**src/rtl/rv32_datapath_core.sv**
```systemverilog
// rv32_datapath_core
//   Execution datapath for a single-cycle RV32I CPU. It contains:
//     - a NREGS x XLEN register file with combinational reads and a
//       clocked write. Register 0 reads as zero.
//     - a combinational integer ALU. Operand A is the rs1 read value.
//     - a 4-register memory-mapped timer peripheral.
//
// Ports
//   clk, reset             clock; synchronous active-high reset
//   rs1, rs2, rd           register read indices and write index
//   regwrite, rf_indata    register write enable and write data
//   rv1, rv2, x031         read values of rs1 and rs2, and a debug copy of x31
//   op, in2, shamt         ALU opcode, operand B and immediate shift amount
//   out, x31               ALU result and exception code (1 = bad opcode)
//   ce, we, addr, wdata    timer chip enable, write enable, register select
//                          and write data
//   rdata                  timer read data
module rv32_datapath_core #(
    parameter int XLEN  = 32,
    parameter int NREGS = 32
) (
    input  logic            clk,
    input  logic            reset,
    // register file
    input  logic [4:0]      rs1,
    input  logic [4:0]      rs2,
    input  logic [4:0]      rd,
    input  logic            regwrite,
    input  logic [XLEN-1:0] rf_indata,
    output logic [XLEN-1:0] rv1,
    output logic [XLEN-1:0] rv2,
    output logic [XLEN-1:0] x031,
    // ALU
    input  logic [5:0]      op,
    input  logic [XLEN-1:0] in2,
    input  logic [4:0]      shamt,
    output logic [XLEN-1:0] out,
    output logic [XLEN-1:0] x31,
    // timer peripheral
    input  logic            ce,
    input  logic            we,
    input  logic [1:0]      addr,
    input  logic [XLEN-1:0] wdata,
    output logic [XLEN-1:0] rdata
);

    localparam logic [5:0] OP_ADDI  = 6'd0;
    localparam logic [5:0] OP_SLTI  = 6'd1;
    localparam logic [5:0] OP_SLTIU = 6'd2;
    localparam logic [5:0] OP_XORI  = 6'd3;
    localparam logic [5:0] OP_ORI   = 6'd4;
    localparam logic [5:0] OP_ANDI  = 6'd5;
    localparam logic [5:0] OP_SLLI  = 6'd6;
    localparam logic [5:0] OP_SRLI  = 6'd7;
    localparam logic [5:0] OP_SRAI  = 6'd8;
    localparam logic [5:0] OP_ADD   = 6'd9;
    localparam logic [5:0] OP_SUB   = 6'd10;
    localparam logic [5:0] OP_SLL   = 6'd11;
    localparam logic [5:0] OP_SLT   = 6'd12;
    localparam logic [5:0] OP_SLTU  = 6'd13;
    localparam logic [5:0] OP_XOR   = 6'd14;
    localparam logic [5:0] OP_SRL   = 6'd15;
    localparam logic [5:0] OP_SRA   = 6'd16;
    localparam logic [5:0] OP_OR    = 6'd17;
    localparam logic [5:0] OP_AND   = 6'd18;

    localparam logic [1:0] A_CTRL   = 2'd0;
    localparam logic [1:0] A_LIMIT  = 2'd1;
    localparam logic [1:0] A_COUNT  = 2'd2;
    localparam logic [1:0] A_STATUS = 2'd3;

    // ------------------------------------------------------------------
    // Register file
    // ------------------------------------------------------------------
    logic [XLEN-1:0] rf_q [NREGS];
    logic [XLEN-1:0] rf_d [NREGS];

    always_comb begin
        for (int i = 0; i < NREGS; i++) begin
            rf_d[i] = rf_q[i];
        end
        if (regwrite && (rd != 5'd0)) begin
            rf_d[rd] = rf_indata;
        end
    end

    always_ff @(posedge clk) begin
        if (reset) begin
            for (int i = 0; i < NREGS; i++) begin
                rf_q[i] <= '0;
            end
        end else begin
            for (int i = 0; i < NREGS; i++) begin
                rf_q[i] <= rf_d[i];
            end
        end
    end

    // Reads come straight from the flops, so a write is only visible
    // after its edge (no bypass).
    assign rv1  = (rs1 == 5'd0) ? '0 : rf_q[rs1];
    assign rv2  = (rs2 == 5'd0) ? '0 : rf_q[rs2];
    assign x031 = rf_q[NREGS-1];

    // ------------------------------------------------------------------
    // ALU
    // ------------------------------------------------------------------
    logic signed [XLEN-1:0] a_s;
    logic signed [XLEN-1:0] b_s;
    logic signed [XLEN-1:0] imm_s;
    logic        [XLEN-1:0] imm_u;

    assign a_s   = $signed(rv1);
    assign b_s   = $signed(in2);
    assign imm_s = $signed({{(XLEN-12){in2[11]}}, in2[11:0]});
    assign imm_u = $unsigned(imm_s);

    always_comb begin
        out = '0;
        x31 = '0;
        if (!reset) begin
            case (op)
                OP_ADDI:  out = rv1 + imm_u;
                OP_SLTI:  out = {{(XLEN-1){1'b0}}, (a_s < imm_s)};
                OP_SLTIU: out = {{(XLEN-1){1'b0}}, (rv1 < imm_u)};
                OP_XORI:  out = rv1 ^ imm_u;
                OP_ORI:   out = rv1 | imm_u;
                OP_ANDI:  out = rv1 & imm_u;
                OP_SLLI:  out = rv1 << shamt;
                OP_SRLI:  out = rv1 >> shamt;
                OP_SRAI:  out = $unsigned(a_s >>> shamt);
                OP_ADD:   out = rv1 + in2;
                OP_SUB:   out = rv1 - in2;
                OP_SLL:   out = rv1 << in2[4:0];
                OP_SLT:   out = {{(XLEN-1){1'b0}}, (a_s < b_s)};
                OP_SLTU:  out = {{(XLEN-1){1'b0}}, (rv1 < in2)};
                OP_XOR:   out = rv1 ^ in2;
                OP_SRL:   out = rv1 >> in2[4:0];
                OP_SRA:   out = $unsigned(a_s >>> in2[4:0]);
                OP_OR:    out = rv1 | in2;
                OP_AND:   out = rv1 & in2;
                default:  x31 = {{(XLEN-1){1'b0}}, 1'b1};
            endcase
        end
    end

    // ------------------------------------------------------------------
    // Timer peripheral
    // ------------------------------------------------------------------
    logic [XLEN-1:0] limit_q, limit_d;
    logic [XLEN-1:0] count_q, count_d;
    logic            done_q,  done_d;
    logic            run_q,   run_d;
    logic [XLEN-1:0] count_inc;
    logic            wr_en;

    assign wr_en     = ce && we;
    assign count_inc = count_q + 1'b1;

    always_comb begin
        limit_d = limit_q;
        count_d = count_q;
        done_d  = done_q;
        run_d   = run_q;

        if (wr_en && (addr == A_LIMIT)) begin
            limit_d = wdata;
        end

        // A CTRL write restarts the timer and overrides a done event in
        // the same cycle.
        if (wr_en && (addr == A_CTRL)) begin
            count_d = '0;
            done_d  = 1'b0;
            run_d   = 1'b1;
        end else if (run_q) begin
            if (count_q == limit_q) begin
                // Already at the limit (e.g. LIMIT=0 at start): stop and hold.
                done_d = 1'b1;
                run_d  = 1'b0;
            end else begin
                // Flag done on the edge where COUNT reaches LIMIT, so STATUS
                // becomes visible in the same cycle COUNT reads LIMIT.
                count_d = count_inc;
                if (count_inc == limit_q) begin
                    done_d = 1'b1;
                    run_d  = 1'b0;
                end
            end
        end
    end

    always_ff @(posedge clk) begin
        if (reset) begin
            limit_q <= '0;
            count_q <= '0;
            done_q  <= 1'b0;
            run_q   <= 1'b0;
        end else begin
            limit_q <= limit_d;
            count_q <= count_d;
            done_q  <= done_d;
            run_q   <= run_d;
        end
    end

    always_comb begin
        rdata = '0;
        if (ce && !we) begin
            case (addr)
                A_LIMIT:  rdata = limit_q;
                A_COUNT:  rdata = count_q;
                A_STATUS: rdata = {{(XLEN-1){1'b0}}, done_q};
                default:  rdata = '0;
            endcase
        end
    end

endmodule

```
**config.mk**
```make
export PLATFORM = ihp-sg13g2
export DESIGN_NAME = rv32_datapath_core
export DESIGN_NICKNAME = d
export VERILOG_FILES = /design/src/rtl/rv32_datapath_core.sv
export SDC_FILE = /design/constraint.sdc
export NUM_CORES = 2
export LEC_CHECK = 0
export ABC_AREA = 0
export BUFFER_PORTS_ARGS = -buffer_cell sg13g2_buf_4
export CAP_MARGIN = 30
export CORE_MARGIN = 20
export CORE_UTILIZATION = 40
export DETAILED_ROUTE_END_ITERATION = 6
export PLACE_DENSITY = 0.66
export RECOVER_POWER = 100
export SETUP_SLACK_MARGIN = 0.4
export SLEW_MARGIN = 20
export SYNTH_ARGS = -nofsm -noshare
export SYNTH_HDL_FRONTEND = slang
export SYNTH_SLANG_ARGS = --single-unit
```
**constraint.sdc**
```tcl
create_clock -name clk -period 4.66 [get_ports clk]
set_input_delay 0.233 -clock clk [delete_from_list [all_inputs] [get_ports clk]]
set_output_delay 0.233 -clock clk [all_outputs]
set_load 0.01 [all_outputs]
```
After elaboration in Yosys (flattened, before gate mapping)
Memory sizes are Yosys's and may differ from the RTL's.
Cells that the tools add are included.
{"block": "totals", "reg_bits": 66, "ram_bits": 1024, "in_bits": 129, "out_inout_bits": 192, "word_cells": 154, "memories": 1}
{"block": "op_classes", "n_addsub": 4, "n_lt_le_gt_ge": 6, "eq_ne": 23, "shift": 6, "muxes": 53, "bitwise": 40, "reduce_logical": 17}
{"memory": "rf_q", "words": 32, "word_bits": 32, "read_ports": 34, "rd_ports_with_merged_regs": 0, "wr": 32, "line_no": "75", "rtl": "logic [XLEN-1:0] rf_q [NREGS];"}
{"cell": "$mux W32", "n": 37}
{"cell": "$bwmux W1024", "n": 1}
{"cell": "$mux W1024", "n": 1}
{"cell": "$pmux W32 S19", "n": 1}
{"cell": "$demux W32 S5", "n": 1}
{"cell": "$lt A32 B32 Y1", "n": 3}
{"cell": "$pmux W32 S3", "n": 1}
{"cell": "$add A32 B32 Y32", "n": 2}
{"cell": "$and A32 B32 Y32", "n": 2}
{"cell": "$eq A32 B32 Y1", "n": 2}
{"cell": "$or A32 B32 Y32", "n": 2}
{"cell": "$shl A32 B5 Y32", "n": 2}
{"cell": "$shr A32 B5 Y32", "n": 2}
{"cell": "$sshr A32 B5 Y32", "n": 2}
{"cell": "$xor A32 B32 Y32", "n": 2}
{"cell": "$eq A6 B4 Y1 const B", "n": 8}
{"cell": "$add A32 B1 Y32 const B", "n": 1}
{"cell": "$lt A32 B12 Y1", "n": 1}
{"cell": "$or A1 B1 Y1", "n": 32}
{"cell": "$sub A32 B32 Y32", "n": 1}
{"cell": "$eq A6 B3 Y1 const B", "n": 4}
{"cell": "$reduce_or A19 Y1", "n": 1}
{"cell": "$eq A6 B5 Y1 const B", "n": 3}
{"cell": "$eq A6 B2 Y1 const B", "n": 2}
{"cell": "other kinds (17)", "n": 35}

Longest topological paths before layout
{"block": "depth", "word_depth": 8, "ltp_mapped": 31, "ltp_nobuf": 21}

Least setup slack after synthesis
Ideal clock, no wire load.
{"block": "synth_timing", "path_kind": "input to output", "start": "input rs1[0]", "end": "output out[19]", "t_arrival_ns": 3.461, "required_ns": 4.427, "slack_ns": 0.966, "stages": 27, "n_path_buf": 13, "path_cell_list": "buf_16 > buf_16 > buf_16 > buf_8 > buf_4 > buf_8 > buf_8 > buf_4 > buf_4 > buf_4 > buf_4 > buf_4 > mux4_1 > mux4_1 > o21ai_1 > buf_2 > nor2_1 > a21oi_1 > a21oi_1 > a21o_1 > nand2b_1 > o21ai_1 > nand2b_1 > a221oi_1 > nand4_1 > a221oi_1 > nor2_1"}
{"block": "synth_between", "elab_chain_len": 5, "word_cells_on_any_way": 20, "classes_between": "add/sub: 3; shift: 6; mux: 3; bitwise: 6; reduce/logical: 1; memory: 1"}
{"element": "start: declaration", "line_no": "25", "rtl": "input logic [4:0] rs1,"}
{"element": "$mem_v2 Z32 W32 or $logic_not A5 Y1 (tied branches)"}
{"element": "$mux W32 (*)", "line_no": "101", "rtl": "assign rv1 = (rs1 == 5'd0) ? '0 : rf_q[rs1];"}
{"element": "$sub A32 B32 Y32, or another cell as far along", "line_no": "133", "rtl": "OP_SUB: out = rv1 - in2;"}
{"element": "$pmux W32 S19 (*)", "line_no": "122", "rtl": "case (op)"}
{"element": "$mux W32 (*)", "line_no": "121", "rtl": "if (!reset) begin"}
{"element": "end: declaration", "line_no": "37", "rtl": "output logic [XLEN-1:0] out,"}
Every way passes the cells marked *; elsewhere a longest branch is shown, timed or not.

Final worst setup path
{"block": "layout_timing", "start": "input rs1[3]", "end": "output out[18]"}
Same word-level chain as after synthesis.

==> reports/metrics.cfg <==
[worst_setup_path]
worst_ep_arrival_time_ns = 4.38
cp_slowest_cell = sg13g2_a221oi_1
critical_path_class = input pin to output pin
crit_path_launch_type = input pin
max_stage_delay_ns = 0.37
critPathRequiredTime_ns = 4.43
crit_path_max_fanout = 8
critPathCaptureType = output pin
regToRegSetupSlack_ns = 1.34
timing.critical_path.mode_cell = sg13g2_buf_1
number_of_cells_on_the_worst_reg_to_reg_path = 19

[clocking]
cts_buffers = 182
clk-insertion-delay-late_ns = 0.44
clock_tree_from_tritoncts = done
clkSinkCount = 1058
worst_setup_hold_path_clk_slew_ns = 0.02
cts.path.max_buffers = 4
cts-htree-levels = 5
cts_root_buf = sg13g2_buf_16

[status]
run_status = finished, violations left
violations = max-fanout violations

[synthesis]
post_synth_main_area_contributors = sg13g2_dfrbpq_1, sg13g2_mux4_1, sg13g2_nand2_1, sg13g2_a21oi_1, sg13g2_buf_1
post_synth_mux_area_share_pct = 17.21
synthFlopType = sg13g2_dfrbpq_1
netlist.top_cell.by_area = sg13g2_dfrbpq_1
post_synth_and_or_nand_nor_area_fraction_pct = 19.50
netlist_area_sq_mm = 0.1330
synth.yosys.seq_area_share_pct = 38.96
combinational_family_with_the_most_area_after_synthesis = simple AND/OR/NAND/NOR gates
synthesis.yosys.warnings = 1
syn-instance-count = 8668
synth_compound_area_share_pct = 14.77
synth_area_per_cell_sq_um = 15.35
synthXorXnorAreaFrac_pct = 1.779
yosysTopAreaCellShare_pct = 38.96
yosysUniqueCellTypes = 40
postSynthRegisterBits = 1058

[grt]
grt_max_degree = 17
grtUsageTotal_pct = 13.84
groute.layer.metal2.usage_pct = 32.66
grt.overflow.total = 0
grt_first_pass_wirelength_um = 595000
antenna_violations_before_repair = 6
grt_pass1_vias = 68480
use_metal4_pct = 1.893
top_usage_layer = Metal2
gr-usage-metal3_pct = 21.63

[final_layout]
n_fill_cell = 19290
layout.core_utilization_pct = 47.32
layout-drive-gt1-share_pct = 5.883
finish.net_count = 10610
antennaDiodeCount = 0
multi_input_comb_area_sq_mm = 0.07108
syn_to_final_growth_pct = 17.05
final-seq-area_sq_mm = 0.05186

[die]
die_outline_area_sq_mm = 0.3803
fp-row-count = 151
floorplan.die.width_um = 616.7
start_util_pct = 40.43
pin_count = 321
core-area_sq_mm = 0.3290
tap_cells = 0
die_h_um = 616.7

[placed_design]
dpl_worst_slack_ns = -0.1929
buffer_ports.inserted = 289
dp_hpwl_um = 337800
routabilityCongestion = 0.6091

[sta]
finalSetupViolations = 0
final_total_negative_setup_slack_ns = 0
maxSlewViolCount = 0
layout_min_cycle_time_ns = 4.613
number_of_hold_slack_violations_in_the_final_timing_report = 0
fanout_violations = 1
timing.max_slew.rel_slack_pct = 46.82
tightestPinTransition_ns = 1.333
achievable-frequency_mhz = 216.8
final.period_utilization_pct = 98.98
worst_slack_ns = 0.04742
grt_setup_unrepaired = yes
worst_clock_skew_on_the_final_layout_ns = 0.01031

[run]
timing.max_cap.violations = 0

[power_and_ir_drop]
p_seq_share_pct = 52.2
switching_fraction_of_total_power_pct = 18.95
intPower_w = 0.01929
share_comb_of_total_power_pct = 10.2
power-per-cell-area_mw_per_mm2 = 152.9
ir_drop_v = 0.007060
finalPower_w = 0.02381
p_switching_w = 0.004512
p_leak_nw = 11590
pwr-share-clk_pct = 37.5

[drt]
route.detailed.vias_per_inst = 7.055
detail_route.iter0.violations = 7202
antenna_violating_nets_post_route = 0
detailed_route_drc_error_count = 0
num_vias = 73980
wl_per_cell_um = 40.64
drt_pre_antenna_iters = 5
drt_wl_total_um = 426200

[min_path]
worstHoldPathType = input pin to flip-flop
hold-path-cell-count = 4

cell usage after synthesis, drive strengths merged, types with 57 or more instances:
cell type  count
mux2         287
buf         1156
nand3         63
nand2       2398
or2           67
a22oi        119
a221oi       163
nor2b         65
nor3          82
dfrbpq      1058
a21oi       1341
o21ai        362
mux4         464
xor2          57
xnor2        106
nor2         444
inv          132
nand2b        82
worst paths after layout:
check,startpoint,endpoint
min reg2reg,run_q,done_q
min,we,limit_q[0]
max reg2reg,count_q[2],done_q
max,rs1[3],out[18]
cells in the final DEF (no fill, tap or decap), types with 106 or more instances in the layout:
master	instances
sg13g2_inv_1	124
sg13g2_a22oi_1	119
sg13g2_a221oi_1	163
sg13g2_dfrbpq_1	1041
sg13g2_mux2_1	287
sg13g2_buf_16	189
sg13g2_a21oi_1	1326
sg13g2_xnor2_1	106
sg13g2_buf_4	250
sg13g2_mux4_1	464
sg13g2_buf_1	1250
sg13g2_nor2_1	440
sg13g2_o21ai_1	362
sg13g2_nand2_1	2390
sg13g2_tiehi	1058
worst max-delay path, delay by kind of cell:
family | cells | cell delay, ns
simple gates | 7 | 0.76
compound gates | 8 | 1.31
xor+xnor | 1 | 0.12
buf+inv | 17 | 1.94
kinds of logic after synthesis:
kind of cell              Yosys count
xor gates and xnor gates          163
other                               2
buffers and inverters            1288
and+or+nand+nor                  3379
muxes                             751
DFF                              1058
AOI/OAI and AO/OA                2027
cell type report:
cell class,count,area share (%)
inverter,132,0.4742
tie,1089,5.076
sequential,1058,33.31
clock inverter,1,0.003496
clock buffer,188,5.477
multi-input combinational,6320,45.64
timing repair buffer,1699,10.02
through the flow:
stage | cell area [sq um] | hold WS, ns | std cells
6_report | 155700 | 0.1326 | 10490
4_1_cts | 155600 | 0.01070 | 10460
5_1_grt | 155700 | 0.01050 | 10490
3_3_place_gp | 145200 | 0.2958 | 10150
2_1_floorplan | 140900 | 0.2617 | 9755
3_5_place_dp | 145200 | 0.2987 | 10150
power groups by stage:
stage / registers [W] / logic, W / clock network [W]
2_1_floorplan: 0.0125 / 0.00158 / 0
3_3_place_gp: 0.0125 / 0.00226 / 0
3_5_place_dp: 0.0125 / 0.00227 / 0
4_1_cts: 0.0124 / 0.00235 / 0.00888
5_1_grt: 0.0124 / 0.00257 / 0.00924
6_report: 0.0124 / 0.00244 / 0.00894
routing by layer:
layer	wire length, um	vias up
Metal1	-	33600
Metal2	192900	35390
Metal3	183800	4766
Metal4	45320	232
Metal5	4161	-
flip-flops by register name, summed over array words and instances (netlist names):
| signal | cells |
|---|---|
| rf_q | 992 |
| count_q | 32 |
| limit_q | 32 |
| done_q | 1 |
| run_q | 1 |
repair_timing:
action	in CTS	in global routing
pin swaps	66	49
resized for setup	83	46
hold buffers	65	0
cloned	0	0
setup buffers	54	25
endpoints found under the setup margin	32	30
endpoints found under the hold margin	150	0
Power figures use the tool's default switching activity.
